### config.mk
export PLATFORM = asap7
export DESIGN_NAME = acc_ctrl_fsm
export DESIGN_NICKNAME = d
export VERILOG_FILES = /design/src/rtl/acc_ctrl_fsm.sv
export SDC_FILE = /design/constraint.sdc
export NUM_CORES = 1
export LEC_CHECK = 0
export BUFFER_PORTS_ARGS = -buffer_cell BUFx4_ASAP7_75t_R
export CORE_MARGIN = 1
export CORE_UTILIZATION = 35
export CORNER = BC
export CTS_CLUSTER_SIZE = 12
export DETAILED_ROUTE_END_ITERATION = 10
export GPL_TIMING_DRIVEN = 0
export PLACE_DENSITY = 0.69
export SKIP_LAST_GASP = 1
export SLEW_MARGIN = 10
export SYNTH_ARGS = -nofsm -noshare
export SYNTH_HDL_FRONTEND = slang
export SYNTH_SLANG_ARGS = --single-unit
### constraint.sdc
# times in ps, capacitances in fF
create_clock -name CLK -period 210 [get_ports CLK]
set_input_delay 21 -clock CLK [delete_from_list [all_inputs] [get_ports CLK]]
set_output_delay 21 -clock CLK [all_outputs]
set_load 0.5 [all_outputs]
### src/rtl/acc_ctrl_fsm.sv
// Multicycle control FSM for the 16-bit accumulator processor.
// Moore-style control decoded from the state register; only the BRANCH PC write looks at Zero.
module acc_ctrl_fsm (
    input  logic        CLK,
    input  logic        reset,
    input  logic [15:0] IR,
    input  logic        Zero,
    output logic [2:0]  ALUSrcA,
    output logic [3:0]  ALUSrcB,
    output logic [2:0]  ALUOP,
    output logic        PCWrite,
    output logic        PCSrc,
    output logic        IRWrite,
    output logic [1:0]  IorD,
    output logic        MemRead,
    output logic        MemWrite,
    output logic        ACCWrite,
    output logic        ACCSrc,
    output logic        SPWrite,
    output logic [3:0]  State
);

    typedef enum logic [3:0] {
        S_FETCH   = 4'd0,
        S_DECODE  = 4'd1,
        S_MEM_RD  = 4'd2,
        S_MEM_ALU = 4'd3,
        S_LOAD_WB = 4'd4,
        S_MEM_WR  = 4'd5,
        S_EXEC_I  = 4'd6,
        S_BRANCH  = 4'd7,
        S_JUMP    = 4'd8,
        S_SP_DEC  = 4'd9,
        S_PUSH_WR = 4'd10,
        S_POP_RD  = 4'd11,
        S_POP_WB  = 4'd12,
        S_HALT    = 4'd15
    } state_t;

    state_t      state_q;
    state_t      state_d;
    logic [3:0]  opcode;
    logic [11:0] unused_ir;

    assign opcode    = IR[15:12];
    assign unused_ir = IR[11:0];

    always_ff @(posedge CLK) begin
        if (!reset) state_q <= S_FETCH;
        else        state_q <= state_d;
    end

    // While reset is low every output is held at its idle value, so an
    // interrupted instruction cannot finish any write it had in progress.
    always_comb begin
        state_d  = state_q;
        State    = 4'd0;
        ALUSrcA  = 3'd0;
        ALUSrcB  = 4'd0;
        ALUOP    = 3'b000;
        PCWrite  = 1'b0;
        PCSrc    = 1'b0;
        IRWrite  = 1'b0;
        IorD     = 2'd0;
        MemRead  = 1'b0;
        MemWrite = 1'b0;
        ACCWrite = 1'b0;
        ACCSrc   = 1'b0;
        SPWrite  = 1'b0;
        if (reset) begin
            State = state_q;
            case (state_q)
                S_FETCH: begin
                    MemRead = 1'b1;
                    IRWrite = 1'b1;
                    PCWrite = 1'b1;
                    state_d = S_DECODE;
                end
                S_DECODE: begin
                    ALUSrcB = 4'd4;
                    case (opcode)
                        4'h0, 4'h1, 4'h2, 4'h3, 4'h4: state_d = S_MEM_RD;
                        4'h5:    state_d = S_MEM_WR;
                        4'h6:    state_d = S_EXEC_I;
                        4'h7:    state_d = S_BRANCH;
                        4'h8:    state_d = S_JUMP;
                        4'h9:    state_d = S_SP_DEC;
                        4'hA:    state_d = S_POP_RD;
                        4'hF:    state_d = S_HALT;
                        default: state_d = S_FETCH;
                    endcase
                end
                S_MEM_RD: begin
                    IorD    = 2'd2;
                    MemRead = 1'b1;
                    state_d = (opcode == 4'h4) ? S_LOAD_WB : S_MEM_ALU;
                end
                S_MEM_ALU: begin
                    ALUSrcA  = 3'd1;
                    ALUSrcB  = 4'd2;
                    ALUOP    = {1'b0, opcode[1:0]};
                    ACCWrite = 1'b1;
                    state_d  = S_FETCH;
                end
                S_LOAD_WB: begin
                    ACCWrite = 1'b1;
                    ACCSrc   = 1'b1;
                    state_d  = S_FETCH;
                end
                S_MEM_WR: begin
                    IorD     = 2'd2;
                    MemWrite = 1'b1;
                    state_d  = S_FETCH;
                end
                S_EXEC_I: begin
                    ALUSrcA  = 3'd1;
                    ALUSrcB  = 4'd1;
                    ACCWrite = 1'b1;
                    state_d  = S_FETCH;
                end
                S_BRANCH: begin
                    ALUSrcA = 3'd1;
                    ALUOP   = 3'b101;
                    PCSrc   = 1'b1;
                    PCWrite = Zero;
                    state_d = S_FETCH;
                end
                S_JUMP: begin
                    PCSrc   = 1'b1;
                    PCWrite = 1'b1;
                    state_d = S_FETCH;
                end
                S_SP_DEC: begin
                    ALUSrcA = 3'd2;
                    ALUOP   = 3'b001;
                    SPWrite = 1'b1;
                    state_d = S_PUSH_WR;
                end
                S_PUSH_WR: begin
                    IorD     = 2'd1;
                    MemWrite = 1'b1;
                    state_d  = S_FETCH;
                end
                S_POP_RD: begin
                    IorD    = 2'd1;
                    MemRead = 1'b1;
                    state_d = S_POP_WB;
                end
                S_POP_WB: begin
                    ACCWrite = 1'b1;
                    ACCSrc   = 1'b1;
                    ALUSrcA  = 3'd2;
                    SPWrite  = 1'b1;
                    state_d  = S_FETCH;
                end
                S_HALT:  state_d = S_HALT;
                default: state_d = S_FETCH;
            endcase
        end
    end

endmodule

### asap7_excerpts/config.mk
# From asap7/config.mk (excerpt)
# The design's config.mk overrides what is set with ?=.
export DONT_USE_CELLS          = *x1p*_ASAP7* *xp*_ASAP7*
export DONT_USE_CELLS          += SDF* ICG*
export MIN_ROUTING_LAYER       ?= M2
export MIN_CLK_ROUTING_LAYER   ?= M4
export MAX_ROUTING_LAYER       ?= M7
### asap7_excerpts/tech.lef
# From asap7/lef/asap7_tech_1x_201209.lef (excerpt)
LAYER M2
  TYPE ROUTING ;
  DIRECTION HORIZONTAL ;
  WIDTH 0.018 ;
  PITCH 0.045 0.036 ;
END M2
LAYER M3
  TYPE ROUTING ;
  DIRECTION VERTICAL ;
  PITCH 0.036 ;
  WIDTH 0.018 ;
END M3
LAYER M4
  TYPE ROUTING ;
  DIRECTION HORIZONTAL ;
  PITCH 0.048 ;
  WIDTH 0.024 ;
END M4
LAYER M5
  TYPE ROUTING ;
  DIRECTION VERTICAL ;
  PITCH 0.048 ;
  WIDTH 0.024 ;
END M5
LAYER M6
  TYPE ROUTING ;
  DIRECTION HORIZONTAL ;
  PITCH 0.064 ;
  WIDTH 0.032 ;
END M6
LAYER M7
  TYPE ROUTING ;
  DIRECTION VERTICAL ;
  PITCH 0.064 ;
  WIDTH 0.032 ;
  TYPE ROUTING ;
  DIRECTION VERTICAL ;
END M7
# From asap7/lef/asap7sc7p5t_28_R_1x_220121a.lef (excerpt)
SITE asap7sc7p5t
  CLASS CORE ;
  SIZE 0.054 BY 0.270 ;
END asap7sc7p5t
### asap7_excerpts/setRC.tcl
# From asap7/setRC.tcl (excerpt)
# kohm/um and fF/um, for estimates until the routed wires are extracted.
set_layer_rc -layer M2 -resistance 4.62311E-02 -capacitance 1.84542E-01
set_layer_rc -layer M3 -resistance 3.63251E-02 -capacitance 1.53955E-01
set_layer_rc -layer M4 -resistance 2.03083E-02 -capacitance 1.89434E-01
set_layer_rc -layer M5 -resistance 1.93005E-02 -capacitance 1.71593E-01
set_layer_rc -layer M6 -resistance 1.18619E-02 -capacitance 1.76146E-01
set_layer_rc -layer M7 -resistance 1.25311E-02 -capacitance 1.47030E-01
set_wire_rc -signal -resistance 3.23151E-02 -capacitance 1.73323E-01
set_wire_rc -clock -resistance 5.13971E-02 -capacitance 1.44549E-01
### asap7_excerpts/cells.lib
/* An excerpt, not the whole library; the values are those that the flow read. It holds, for a
   selection of cell families, the type with the most instances after synthesis (run 1). It also
   covers part of the worst setup path after synthesis (run 1). Some of that path's arcs have their
   delay table, with only the index points near the path's slews and loads. Units and nominal
   conditions, the same in each file, are given once. Other cells, attributes and tables are
   omitted. */
/* asap7/lib/NLDM/asap7sc7p5t_INVBUF_RVT_FF_nldm_220122.lib.gz */
library (asap7sc7p5t_INVBUF_RVT_FF_nldm_211120) {
  delay_model : table_lookup;
  capacitive_load_unit (1,ff);
  leakage_power_unit : "1pW";
  time_unit : "1ps";
  voltage_unit : "1V";
  input_threshold_pct_fall : 50;
  input_threshold_pct_rise : 50;
  nom_temperature : 0;
  nom_voltage : 0.77;
  output_threshold_pct_fall : 50;
  output_threshold_pct_rise : 50;
  slew_lower_threshold_pct_fall : 10;
  slew_lower_threshold_pct_rise : 10;
  slew_upper_threshold_pct_fall : 90;
  slew_upper_threshold_pct_rise : 90;
  operating_conditions (PVT_0P77V_0C) {
    process : 1;
    temperature : 0;
    voltage : 0.77;
  }
  lu_table_template (delay_template_7x7_x1) {
    variable_1 : input_net_transition;
    variable_2 : total_output_net_capacitance;
  }
  cell (BUFx2_ASAP7_75t_R) {
    area : 0.0729;
    leakage_power () {
      value : 86.9786;
    }
    pin (Y) {
      direction : output;
      function : "A";
      max_capacitance : 92.16;
      timing () {
        related_pin : "A";
        timing_sense : positive_unate;
        timing_type : combinational;
        cell_rise (delay_template_7x7_x1) {
          index_1 ("10, 20, 40");
          index_2 ("1.44, 2.88, 5.76, 11.52");
          values ( \
            "14.375, 16.6819, 20.7855, 28.5441", \
            "17.1077, 19.4002, 23.4934, 31.2509", \
            "20.8177, 23.184, 27.2907, 35.1222" \
          );
        }
      }
    }
    pin (A) {
      direction : input;
      capacitance : 0.577042;
    }
  }
  cell (INVx1_ASAP7_75t_R) {
    area : 0.04374;
    leakage_power () {
      value : 32.6162;
    }
    pin (Y) {
      direction : output;
      function : "!A";
      max_capacitance : 46.08;
    }
    pin (A) {
      direction : input;
      capacitance : 0.683716;
    }
  }
}
/* asap7/lib/NLDM/asap7sc7p5t_OA_RVT_FF_nldm_211120.lib.gz */
library (asap7sc7p5t_OA_RVT_FF_nldm_211120) {
  cell (OA21x2_ASAP7_75t_R) {
    area : 0.10206;
    leakage_power () {
      value : 118.393;
    }
    pin (Y) {
      direction : output;
      function : "(A1 * B) + (A2 * B)";
      max_capacitance : 92.16;
    }
    pin (A1) {
      direction : input;
      capacitance : 0.618357;
    }
    pin (A2) {
      direction : input;
      capacitance : 0.64849;
    }
    pin (B) {
      direction : input;
      capacitance : 0.636321;
    }
  }
}
/* asap7/lib/NLDM/asap7sc7p5t_SIMPLE_RVT_FF_nldm_211120.lib.gz */
library (asap7sc7p5t_SIMPLE_RVT_FF_nldm_250407) {
  lu_table_template (delay_template_7x7) {
    variable_1 : input_net_transition;
    variable_2 : total_output_net_capacitance;
  }
  cell (AND3x1_ASAP7_75t_R) {
    area : 0.08748;
    cell_leakage_power : 64.4823;
    leakage_power () {
      value : 64.4823;
    }
    pin (Y) {
      direction : output;
      function : "(A * B * C)";
      max_capacitance : 46.08;
      timing () {
        related_pin : "C";
        timing_sense : positive_unate;
        timing_type : combinational;
        cell_rise (delay_template_7x7) {
          index_1 ("5, 10, 20");
          index_2 ("0.72, 1.44");
          values ( \
            "17.1344, 19.7394", \
            "17.804, 20.4043", \
            "19.0026, 21.6116" \
          );
        }
      }
    }
    pin (A) {
      direction : input;
      capacitance : 0.653322;
    }
    pin (B) {
      direction : input;
      capacitance : 0.612447;
    }
    pin (C) {
      direction : input;
      capacitance : 0.645417;
    }
  }
  cell (XOR2x2_ASAP7_75t_R) {
    area : 0.16038;
    pin (Y) {
      direction : output;
      function : "(A * !B) + (!A * B)";
      max_capacitance : 92.16;
      timing () {
        related_pin : "B";
        timing_sense : non_unate;
        timing_type : combinational;
        cell_rise (delay_template_7x7) {
          index_1 ("10, 20, 40");
          index_2 ("1.44, 2.88");
          values ( \
            "25.3921, 28.0178", \
            "28.3523, 30.9757", \
            "32.7811, 35.3928" \
          );
        }
      }
    }
    pin (A) {
      direction : input;
      capacitance : 0.995826;
    }
    pin (B) {
      direction : input;
      capacitance : 1.08174;
    }
  }
}
/* asap7/lib/NLDM/asap7sc7p5t_SEQ_RVT_FF_nldm_220123.lib */
library (asap7sc7p5t_SEQ_RVT_FF_nldm_220123) {
  lu_table_template (delay_template_7x7) {
    variable_1 : input_net_transition;
    variable_2 : total_output_net_capacitance;
  }
  cell (DFFHQNx1_ASAP7_75t_R) {
    area : 0.2916;
    leakage_power () {
      value : 150.698;
    }
    pin (QN) {
      direction : output;
      function : "IQN";
      max_capacitance : 46.08;
      timing () {
        related_pin : "CLK";
        timing_sense : non_unate;
        timing_type : rising_edge;
        cell_rise (delay_template_7x7) {
          index_1 ("5, 10");
          index_2 ("2.88, 5.76");
          values ( \
            "42.5329, 51.6495", \
            "44.0722, 53.2093" \
          );
        }
      }
    }
    pin (CLK) {
      direction : input;
      capacitance : 0.52201;
    }
    pin (D) {
      direction : input;
      capacitance : 0.62135;
    }
    ff (IQN,IQNN) {
      clocked_on : "CLK";
      next_state : "!D";
    }
  }
}
# Cells and area after synthesis (run 1), for the excerpt's cell types
synth_cells_by_type:
  columns: ["cell", "count", "total_area_um2"]
  rows:
  - ["AND3x1", 14, 1.225]
  - ["BUFx2", 9, 0.656]
  - ["OA21x2", 8, 0.816]
  - ["INVx1", 5, 0.219]
  - ["DFFHQNx1", 4, 1.166]
  - ["XOR2x2", 2, 0.321]
  - ["other types (22)", 53, 5.322]
  - ["total", 95, 9.725]

# Slew, load and delay along the worst setup path after synthesis (run 1)
# No wires, ideal clock.
synth_launch:
  path_type: "reg-to-output"
  launch_clock_arrival_ps: 0.0
synth_arcs:
  columns: ["cell", "arc", "edges", "input_slew_ps", "output_load_fF", "cell_delay_ps", "out_arrival_ps"]
  rows:
  - ["DFFHQNx1", "CLK -> QN", "rise -> rise", 0.0, 4.77, 47.0, 47.0]
  - ["BUFx2", "A -> Y", "rise -> rise", 36.5, 6.33, 27.4, 74.4]
  - ["XOR2x2", "B -> Y", "rise -> rise", 22.2, 0.65, 27.4, 101.8]
  - ["AND3x1", "C -> Y", "rise -> rise", 6.9, 1.08, 18.7, 120.4]
  - ["BUFx2", "A -> Y", "rise -> rise", 11.4, 0.50, 13.3, 133.7]
synth_path_end:
  t_arrival_ps: 133.7
  t_required_ps: 189.0
  path_slack_ps: 55.3

==> run summary, run 1 <==
The synthesized design contains 4 register bits. Clock-pin slew was measured on the worst setup and hold paths at 6 ps. After routing the design area is 13.9 um^2. The cell area that synthesis handed to floorplanning was 9.73 um^2. The maximum clock insertion buffer count is 2, and the routed length per placed instance is 1.34 um. The routed design uses 23 um of M4 wire. For the number of search-and-repair iterations in the first detailed-routing pass, the log shows 4. Data arrives at the worst endpoint at 181 ps. The detailed placement HPWL is 183 um, and the number of flip-flops under the largest register name is 4. The run gives 0.0536 as the total track usage. For this design, the sink count on the clock tree is 4. The worst-case reg-to-reg path depth is 5.

The net count of the finished layout is 147. The core area is 26.9 um^2. Final-layout worst hold slack: 33.3 ps.

In the post-synthesis netlist, the biggest area contributors are AND3x1_ASAP7_75t_R 13%, DFFHQNx1_ASAP7_75t_R 12%, AND2x2_ASAP7_75t_R 11%. The total die area is 52.9 um^2. The simple-gate area share of the yosys netlist came out at 0.418. The relative area change from synthesis to final layout works out to 42.6%. For this block, the via count after detailed routing is 974.

The largest net degree at the start of global routing was 11; the maximum level of the CTS H-tree was 1. The critical path is of the flip-flop to primary output type. Summed over all nets, wire length on M3 after detailed routing comes to 109 um.

The top cell types in the final layout, fill and taps aside, are 27 x BUFx4_ASAP7_75t_R, 14 x AND3x1_ASAP7_75t_R, 12 x BUFx2_ASAP7_75t_R, 12 x AND2x2_ASAP7_75t_R, 8 x OA21x2_ASAP7_75t_R. The portion of the clock cycle consumed by the worst path in the final layout came out at 0.964. The CTS root buffer was BUFx2_ASAP7_75t_R.

Yosys warning count: 1. The total grt overflow is 0, and the mean post-synth cell area is 0.102 um^2. The run gives 0 as the number of max-slew violations in the final report.

The aggregate routed wire length was 220 um. The flow ran to the end, and the final reports show no timing, DRC or antenna violations. The portion of the post-synthesis area used by sequential elements is 0.120. The run gives 0 as the DRC violations left. Setup violations remaining at the end of the flow were counted as 0. Once layout is complete, the cells apart from fillers number 164.

The netlist uses 28 different library cells. In this run the static leakage power is 10.2 nW. The largest registers in the layout are state_q: 4 flops. The run gives 4.92 mV as the maximum resistive drop on vdd. Input and output buffers added on the ports amount to 27.

The share of the synthesized area in the top cell type is 0.126. The register bank with the most flops is state_q. For the count of cells resized by post-cts repair, the log shows 0. Setup repair after global routing left no endpoint under its margin. The final antenna-violating net count was 0; the time the final worst path needs with I/O delays and setup was 202 ps. The first global-routing pass estimated 389 um of wire.

The ratio of total power to cell area is 16600 nW/um^2, and the starting DRC count in detailed routing is 11. The largest fanout on the critical path was 10; the final hold violation count was 0. TritonCTS built the clock tree. In the synthesized netlist, the number of instances is 95. The run gives 0.859 ps as the setup clock skew after layout. The largest total area in the synthesized netlist belongs to AND3x1_ASAP7_75t_R.

The parity-gate share of the synthesized area counting xor and xnor cells works out to 0.0330. The effective utilization at floorplan was 0.362. The complex-gate fraction of the synthesized area was 0.268; the data required time at the worst endpoint was 189 ps. The worst hold path passes through 3 cells.

Pin placement for this block handled 43 I/O pins. In this run the vertical extent of the chip is 7.27 um. The repair_antennas step left the layout with diodes totalling 0. The library cell used most frequently in the layout, excluding fill and tap cells, is BUFx4_ASAP7_75t_R.

The number of global-route vias before repair was 962. The critical path launch point type was a flip-flop. The largest family of logic cells by synthesized area was simple AND/OR/NAND/NOR gates.

Among all flip-flop cells after synthesis, the most frequent one is DFFHQNx1_ASAP7_75t_R. The detailed-routing wirelength on M2 came out at 73 um. The critical path goes through BUFx2, OA211x2, AO21x1, AND2x2, BUFx4. In this design, the stage delay of the slowest critical-path cell is 48 ps.

The critical path's slowest cell is DFFHQNx1_ASAP7_75t_R. Fraction of registers with async set or reset after synthesis: 0. In the final timing run, aggregate negative setup slack is 0 ps.

The standard cell area after detailed placement was 13.6 um^2; the count of placed standard cells including taps was 161. Static timing analysis puts the maximum clock frequency at 4940 MHz. Using the TritonRoute via totals, the vias-per-cell ratio works out to 5.94. The worst relative slew slack is 0.875, and the count of hold buffers inserted by post-cts repair is 0.

At the pin with the least slew margin, the transition time is 39.9 ps. For the number of max-cap violations, the log shows 0. The floorplan has 19 rows.

The insertion delay to the later sink of the worst-skew pair is 25 ps, and the die boundary width is 7.27 um. The congestion estimate from routability-driven global placement came to 0.469. For the post-CTS setup buffer count, the log shows 0. The tools report the type of element capturing the critical path as a primary output. Counting the buffers created by CTS gives 3. After layout, the design draws a total of 0.230 mW.

The fraction of layout instances using a drive strength above 1 was 0.611. The type of the tightest min-delay check was input pin to flip-flop. The synthesized-area fraction occupied by adder cells works out to 0.0135.
## synthesized netlist by cell type (3+ instances only)
master	instances
AO21x1_ASAP7_75t_R	3
AND3x1_ASAP7_75t_R	14
OR3x1_ASAP7_75t_R	3
AND4x1_ASAP7_75t_R	4
OA21x2_ASAP7_75t_R	8
INVx1_ASAP7_75t_R	5
DFFHQNx1_ASAP7_75t_R	4
BUFx2_ASAP7_75t_R	9
AND2x2_ASAP7_75t_R	12
OA211x2_ASAP7_75t_R	5
AND5x1_ASAP7_75t_R	4
## cells by family (layout without fill, tap and decap cells)
kind of cell	Yosys count	after routing
AO/OA/AOI/OAI	23	23
XOR/XNOR	2	2
adder cells (fa/ha/maj)	1	1
buffers and inverters	20	50
flip-flops	4	4
other	1	2
AND/OR/NAND/NOR	44	44
## power breakdown
group | total (mW) | switching, mW | leakage [nW] | internal, mW
clock | 0.0293 | 0.0105 | 0.130 | 0.0188
combinational | 0.158 | 0.0721 | 9.37 | 0.0864
sequential | 0.0426 | 0.00376 | 0.697 | 0.0388
## routing by layer
metal / vias to the layer above / share of wire / global-route usage
M7: - / 0 / 0
M6: 0 / 0 / 0
M5: 0 / 0.064 / 0.0141
M4: 19 / 0.10 / 0.0203
M3: 60 / 0.50 / 0.114
M2: 494 / 0.33 / 0.111
M1: 401 / - / -
## worst paths after layout
kind                    from          to  slack (ps)
hold reg to reg   state_q[0]  state_q[1]          75
hold / removal        IR[15]  state_q[3]          33
setup reg to reg  state_q[0]  state_q[2]          64
setup / recovery  state_q[3]    ALUOP[0]           8
## metrics by stage
stage               setup WS, ps   util
finish                      7.66  0.516
global route                2.27  0.516
CTS                         5.95  0.515
detailed placement          32.5  0.507
global placement            33.4  0.507
floorplan                   55.3      -
## final cells by class
| class | instances | area [um^2] |
|---|---|---|
| Tap cell | 38 | 1.11 |
| Clock buffer | 3 | 0.219 |
| Multi-Input combinational cell | 70 | 7.13 |
| Timing Repair Buffer | 27 | 2.76 |
| Inverter | 8 | 0.408 |
| Buffer | 12 | 0.977 |
| Fill cell | 163 | 13.0 |
| Tie cell | 2 | 0.0875 |
| Sequential cell | 4 | 1.18 |
## critical path, delay by kind of cell, from the launching register on
family | cells | cell delay (ps)
AO/OA/AOI/OAI | 2 | 47
buffers and inverters | 2 | 48
flip-flops | 1 | 48
AND/OR/NAND/NOR | 1 | 13
Note: power is estimated with default switching activity, not from simulation.
==> inputs of run 2 (changes only) <==
--- a/config.mk
+++ b/config.mk
@@ -6,13 +6,15 @@
 export NUM_CORES = 1
 export LEC_CHECK = 0
 export BUFFER_PORTS_ARGS = -buffer_cell BUFx4_ASAP7_75t_R
+export CELL_PAD_IN_SITES_DETAIL_PLACEMENT = 0
+export CELL_PAD_IN_SITES_GLOBAL_PLACEMENT = 1
 export CORE_MARGIN = 1
-export CORE_UTILIZATION = 35
+export CORE_UTILIZATION = 34
 export CORNER = BC
 export CTS_CLUSTER_SIZE = 12
 export DETAILED_ROUTE_END_ITERATION = 10
 export GPL_TIMING_DRIVEN = 0
-export PLACE_DENSITY = 0.69
+export PLACE_DENSITY = 0.88
 export SKIP_LAST_GASP = 1
 export SLEW_MARGIN = 10
 export SYNTH_ARGS = -nofsm -noshare
==> run summary, run 2 (same netlist as run 1, synthesis figures left out) <==
The internal power of the cells totals 0.144 mW. The worst setup path is captured at a primary output. Clock tree synthesis inserted a total of 3 buffers. From bottom edge to top edge, the die measures 7.35 um.

The register with the most flip-flops in the layout has 4 of them. The run gives 0.185 as the proportion of power drawn by flip-flops and latches. The CTS clock-pin slew for the worst setup and hold paths came out at 7 ps. The total length of routed M3 wires came out at 110 um. The part of the power in combinational logic is 0.688.

The category of the most critical setup path was flip-flop to primary output. The quantity of I/O buffers inserted on ports was 27. The fraction of layout instances using a drive strength above 1 was 0.603; the count of hold buffers inserted by post-cts repair was 0. For the data required time at the worst endpoint, the log shows 189 ps. Starting DRC count in detailed routing: 21. The total grt overflow was 0. The setup clock skew after layout is 0.655 ps, and the worst setup slack after layout is 6.52 ps. In this run the cell area measured after placement is 13.6 um^2. Leaving out fill and tap cells, the most frequent cells in the layout are 27 x BUFx4_ASAP7_75t_R, 14 x AND3x1_ASAP7_75t_R, 12 x BUFx2_ASAP7_75t_R, 12 x AND2x2_ASAP7_75t_R, 8 x OA21x2_ASAP7_75t_R.

The maximum level of the CTS H-tree is 1. For this run, design rule violations remaining after detail routing come to 0. For the setup TNS, the log shows 0 ps.

In the final layout, the registers with the most flip-flops are state_q: 4 flops. The register with the most flip-flops in the final layout is state_q. The number of global-route vias before repair is 925.

The final standard cell utilization of the core was 0.510. Setup repair after global routing left no endpoint under its margin. The design draws 0.230 mW. The average vias per placed instance was 5.81; the largest fanout on the critical path was 10. The count of cells resized by post-cts repair is 0, and the routed length per placed instance is 1.37 um.

For the number of rows created at floorplan, the log shows 19. Summing all multi-input logic gate instances after layout gives 7.13 um^2. The logs give 11 for the largest net degree at the start of global routing and 33.1 ps for the worst-case setup slack after placement. TritonCTS built the clock tree.

Transition time at the pin with the least slew margin: 40.9 ps. The global placement routability congestion was 0.464. Once placement completed, the tool counted placed cells totaling 161. In this run the register-to-register setup slack is 62 ps. In this run the power density over the cells is 16600 nW/um^2. Critical path launch point type: a flip-flop.

Effective utilization at floorplan: 0.358. Aggregate routed wire length: 225 um. The number of max-cap violations was 0; the core area was 27.1 um^2.

After filler insertion, the fill cell instance count of the layout stands at 163. The tools report the fraction of power consumed by the clock network as 0.127. The worst relative slew slack is 0.872, and the net switching power of the design is 0.0865 mW.

After routing the design area is 13.9 um^2. The final count of negative-setup-slack endpoints is 0. Across the VDD grid, the largest voltage drop is 5.38 mV. Detailed-routed wire length on M4: 24 um. The type of the tightest min-delay check was input pin to flip-flop.

The logs give 75 um for the detailed-routing wirelength on M2 and 185 um for the detailed placement HPWL. The final hold violation count is 0. The fraction of power spent switching nets is 0.375. The leakage power of the design was 10.2 nW.

The detail route stage leaves a number of antenna-violating nets equal to 0. Die boundary width: 7.35 um. The total via count in the routed design was 953; the number of search-and-repair iterations in the first detailed-routing pass was 3. The logs give 4910 MHz for the achievable clock frequency and 164 for the number of non-filler instances in the completed layout. The clock net in this run drives a total of 4 sinks. Most frequent standard cell in the layout excluding fill and tap cells: BUFx4_ASAP7_75t_R.

The portion of the clock cycle consumed by the worst path in the final layout was 0.969; the critical path data arrival time was 182 ps. The total track usage is 0.0528. The die covers 54.0 um^2. For the number of antenna cells inserted, the log shows 0. The later pin in the worst-skew pair is clocked with a latency of 24 ps. The first global-routing pass estimated 375 um of wire. The number of max-slew violations in the final report was 0. The run finished with clean final reports. The clock period could shrink to 203 ps.

Hold is met by 32.1 ps. Relative to the synthesized area, the layout overhead comes to 42.4%. The clock passes through at most 2 buffers. The logs give 0 for the post-CTS setup buffer count and 1.17 um^2 for the sequential cell area in the final layout.

The cell sitting at the root of the clock tree is a BUFx2_ASAP7_75t_R. The final layout contains 147 nets. The number of I/O pins is 43.
[run 2: cell count changes in the layout (fill, tap and decap cells not counted)]
cell / change
DFFHQNx1_ASAP7_75t_R: +1
DFFHQNx2_ASAP7_75t_R: -1
[run 2: final timing paths]
| check | startpoint | endpoint | cells past startpoint |
|---|---|---|---|
| max | state_q[3] | ALUOP[0] | 5 |
| min | IR[14] | state_q[2] | 3 |
| max reg2reg | state_q[2] | state_q[2] | 4 |
| min reg2reg | state_q[0] | state_q[2] | 4 |
[run 2: final cells by class]
type                    instances  share of cell area
clock buffers                   3              0.0158
flip-flops and latches          4              0.0842
well taps                      38              0.0800
inverters                       8              0.0295
plain buffers                  12              0.0705
multi-input cells              70               0.515
tie cells                       2             0.00632
repair buffers                 27               0.199
[run 2: layer usage]
metal / track usage / vias up / share of wire
M1: - / 401 / -
M2: 0.110 / 478 / 0.33
M3: 0.110 / 55 / 0.49
M4: 0.0193 / 19 / 0.11
M5: 0.0165 / 0 / 0.062
M6: 0 / 0 / 0
M7: 0 / - / 0
[run 2: worst max-delay path: stages, from the launching register on]
cell                  delay, ps
DFFHQNx1_ASAP7_75t_R         49
BUFx2_ASAP7_75t_R            31
OA211x2_ASAP7_75t_R          30
AO21x1_ASAP7_75t_R           16
AND2x2_ASAP7_75t_R           13
BUFx4_ASAP7_75t_R            17
[run 2: power by group through the flow]
stage	clock network, mW	logic, mW	registers [mW]
2_1_floorplan	0	0.119	0.0427
3_3_place_gp	0	0.159	0.0430
3_5_place_dp	0	0.159	0.0431
4_1_cts	0.0295	0.160	0.0425
5_1_grt	0.0307	0.166	0.0429
6_report	0.0293	0.159	0.0425
==> inputs of run 3 (changes only) <==
--- a/config.mk
+++ b/config.mk
@@ -5,16 +5,17 @@
 export SDC_FILE = /design/constraint.sdc
 export NUM_CORES = 1
 export LEC_CHECK = 0
+export ABC_AREA = 1
 export BUFFER_PORTS_ARGS = -buffer_cell BUFx4_ASAP7_75t_R
 export CELL_PAD_IN_SITES_DETAIL_PLACEMENT = 0
 export CELL_PAD_IN_SITES_GLOBAL_PLACEMENT = 1
 export CORE_MARGIN = 1
-export CORE_UTILIZATION = 34
+export CORE_UTILIZATION = 35
 export CORNER = BC
 export CTS_CLUSTER_SIZE = 12
 export DETAILED_ROUTE_END_ITERATION = 10
 export GPL_TIMING_DRIVEN = 0
-export PLACE_DENSITY = 0.88
+export PLACE_DENSITY = 0.89
 export SKIP_LAST_GASP = 1
 export SLEW_MARGIN = 10
 export SYNTH_ARGS = -nofsm -noshare
==> run summary, run 3 <==
Pin placement for this block handled 43 I/O pins. Leading cell type by number of instances after synthesis: NOR2x1_ASAP7_75t_R. The ratio of total power to cell area was 16800 nW/um^2.

The first global-routing pass estimated 338 um of wire. Setup repair after global routing left no endpoint under its margin. The most used flip-flop cell after synthesis is DFFHQNx1_ASAP7_75t_R. After floorplanning, the core was divided into 19 placement rows.

The worst relative slew slack is 0.881. The largest registers in the layout are state_q: 4 flops. At the worst endpoint, the required time is 189 ps. Sum of buffers and inverters on the critical path: 4. Final count of negative-setup-slack endpoints: 0.

The number of search-and-repair iterations in the first detailed-routing pass was 2. The Yosys warning count was 1. The critical path launch point type is a flip-flop. Worst setup slack after layout: 8.16 ps.

Each instance of the synthesized netlist takes up on average 0.104 um^2. The share of the synthesized area in the top cell type was 0.120. The number of CTS-inserted buffers was 3; the layout net count was 149.

DRC violations left: 0. The slowest stage of the critical path belongs to the cell DFFHQNx1_ASAP7_75t_R. The count of hold buffers inserted by post-cts repair is 0. For the pin with the worst max-slew slack, the measured transition is 38.2 ps.

The floorplan step defined a core boundary enclosing 27.4 um^2. After detailed routing, the number of vias per cell comes to 5.08. The tools report the global placement routability congestion as 0.465.

Detailed placement HPWL: 171 um. Number of global-route vias before repair: 798. The sequential cell area in the final layout was 1.17 um^2.

The total die area is 54.8 um^2, and the maximum resistive drop on vdd is 6.75 mV. The family with the most delay on the worst path is buffers and inverters. The top cell types in the final layout, fill and taps aside, are 26 x BUFx4_ASAP7_75t_R, 14 x NOR2x1_ASAP7_75t_R, 9 x INVx1_ASAP7_75t_R, 9 x NAND2x1_ASAP7_75t_R.

The routed length per placed instance was 1.16 um. Across all layers, the routed design uses 843 vias. In the final routing, the length of wire on M2 measures 73 um. After clock tree synthesis, the clock-pin slew on the worst setup and hold paths is 7 ps. After global routing the overflow that remains totals 0. The fraction of registers with async set or reset after synthesis came out at 0. The aggregate routed wire length was 193 um.

Leakage power of the design: 10.1 nW. After the first detailed-routing iteration, the DRC count stood at 21. Along the worst path, the maximum fanout reaches 7.

The relative area change from synthesis to final layout was 39.4%. Total length of routed M3 wires: 91 um. The logs give 0 for the final hold violation count and 0 for the number of max-slew violations in the final report. The portion of the clock cycle consumed by the worst path in the final layout is 0.961. For the maximum level of the CTS H-tree, the log shows 1.

For the number of max-cap violations, the log shows 0. The tools report the CTS root buffer as BUFx2_ASAP7_75t_R. Wire segments on M4 add up to 17 um in the final route. The insertion delay to the later sink of the worst-skew pair is 25 ps, and the count of unique library cells instantiated by Yosys is 25. Routed signal wires occupy layers up through M5. Portion of the post-synthesis area used by sequential elements: 0.114. Before CTS, the worst setup slack after placement is 36.7 ps.

The number of flip-flops under the largest register name is 4. By startpoint and endpoint, the worst setup path is classified as flip-flop to primary output. Total power for the finished layout comes to 0.239 mW. Of all cell types, the one taking the most synthesized area is NOR2x1_ASAP7_75t_R.

The time the final worst path needs with I/O delays and setup was 202 ps. The most frequent standard cell in the layout excluding fill and tap cells is BUFx4_ASAP7_75t_R. For the mapped cell area, the log shows 10.2 um^2. In this run, synthesis produced a sequential element count of 4.

Buffers placed on the I/O ports in this run total 26. The register bank with the most flops was state_q. In this run the post-CTS setup repair buffer count came out at 0. The tools report the setup TNS as 0 ps. The type of the tightest min-delay check is input pin to flip-flop. The tools report the effective utilization at floorplan as 0.372. The largest net degree at the start of global routing is 11.

STA puts the critical path data arrival time at 181 ps. The flow ran to the end, and the final reports show no timing, DRC or antenna violations. Synthesis handed over a netlist of 98 instances. Walking the worst path, the cells encountered are BUFx3, INVx1, NOR2x1, AND3x1, AO21x1, BUFx2, BUFx4.

The total track usage is 0.0480, and the stage delay of the slowest cell on the critical path is 34 ps. Once detail routing completed, the nets flagged for antenna violations numbered 0. In the post-synthesis netlist, the biggest area contributors are NOR2x1_ASAP7_75t_R 12%, DFFHQNx1_ASAP7_75t_R 11%, AOI21x1_ASAP7_75t_R 9.1%. TritonCTS built the clock tree. The die boundary width was 7.40 um; the count of cells resized by post-cts repair was 0.

Based on the critical path, the design can be clocked at up to 4950 MHz. The number of antenna cells inserted was 0. Clock tree synthesis found a total of 4 sinks. The setup clock skew after layout is 1.16 ps.

The fraction of layout instances using a drive strength above 1 is 0.469. Layout filler cell count: 171. The maximum clock insertion buffer count is 2, and the multi-input gate area in the final layout is 7.14 um^2.

Measured along the y axis, the die boundary spans 7.40 um. Type of element capturing the critical path: a primary output. In the synthesized netlist, the cells that appear most often are 14 x NOR2x1_ASAP7_75t_R, 9 x INVx1_ASAP7_75t_R, 9 x NAND2x1_ASAP7_75t_R.
[run 3: cell count changes after synthesis, moves of 5 or more]
| cell | before | now |
|---|---|---|
| AND3x1_ASAP7_75t_R | 14 | 8 |
| NAND2x1_ASAP7_75t_R | 1 | 9 |
| OA21x2_ASAP7_75t_R | 8 | 2 |
| AOI21x1_ASAP7_75t_R | 1 | 8 |
| BUFx2_ASAP7_75t_R | 9 | 4 |
| NOR2x1_ASAP7_75t_R | 2 | 14 |
| AND2x2_ASAP7_75t_R | 12 | 6 |
[run 3: per-stage QoR]
step / util / instance area, um^2 / hold slack, ps / cells
3_5_place_dp: 0.511 / 14.0 / 59.9 / 163
6_report: 0.519 / 14.2 / 32.4 / 166
5_1_grt: 0.519 / 14.2 / 34.7 / 166
4_1_cts: 0.519 / 14.2 / 32.8 / 166
2_1_floorplan: - / 10.2 / 37.9 / 99
3_3_place_gp: 0.511 / 14.0 / 59.8 / 163
[run 3: worst paths after layout]
| path | startpoint | end | slack, ps | cells after the start |
|---|---|---|---|---|
| min reg2reg | state_q[0] | state_q[3] | 67 | 4 |
| max reg2reg | state_q[1] | state_q[1] | 67 | 6 |
| max | state_q[1] | ALUSrcA[1] | 8 | 7 |
| min | IR[12] | state_q[1] | 32 | 5 |
[run 3: logic make-up after synthesis]
family / share of synthesized area
AND/OR/NAND/NOR: 0.453
buffers and inverters: 0.181
AO/OA/AOI/OAI: 0.231
flip-flops: 0.114
XOR/XNOR: 0.0157
other: 0.00429
[run 3: area by class of cell]
class,count,share of cell area
clock buffer,3,0.0154
tap,38,0.0779
timing repair buffer,26,0.186
inverter,13,0.0461
multi-input combinational,69,0.502
tie,2,0.00615
sequential,4,0.0820
buffer,11,0.0840
[run 3: worst reg2reg max path, stage delays in order (launching register included)]
cell	delay, ps
DFFHQNx1_ASAP7_75t_R	34
BUFx3_ASAP7_75t_R	20
INVx1_ASAP7_75t_R	12
NOR2x1_ASAP7_75t_R	13
AND3x1_ASAP7_75t_R	29
NOR2x1_ASAP7_75t_R	14
AOI21x1_ASAP7_75t_R	10
[run 3: per-layer routing]
| metal | vias to the layer above | global-route usage |
|---|---|---|
| M7 | - | 0 |
| M6 | 0 | 0 |
| M5 | 0 | 0.0228 |
| M4 | 17 | 0.0144 |
| M3 | 41 | 0.0906 |
| M2 | 419 | 0.108 |
| M1 | 366 | - |
[run 3: where the power goes]
group | switching (mW) | internal [mW]
Combinational | 0.0853 | 0.0815
Clock | 0.0113 | 0.0188
Sequential | 0.00248 | 0.0399
Total | 0.0990 | 0.140
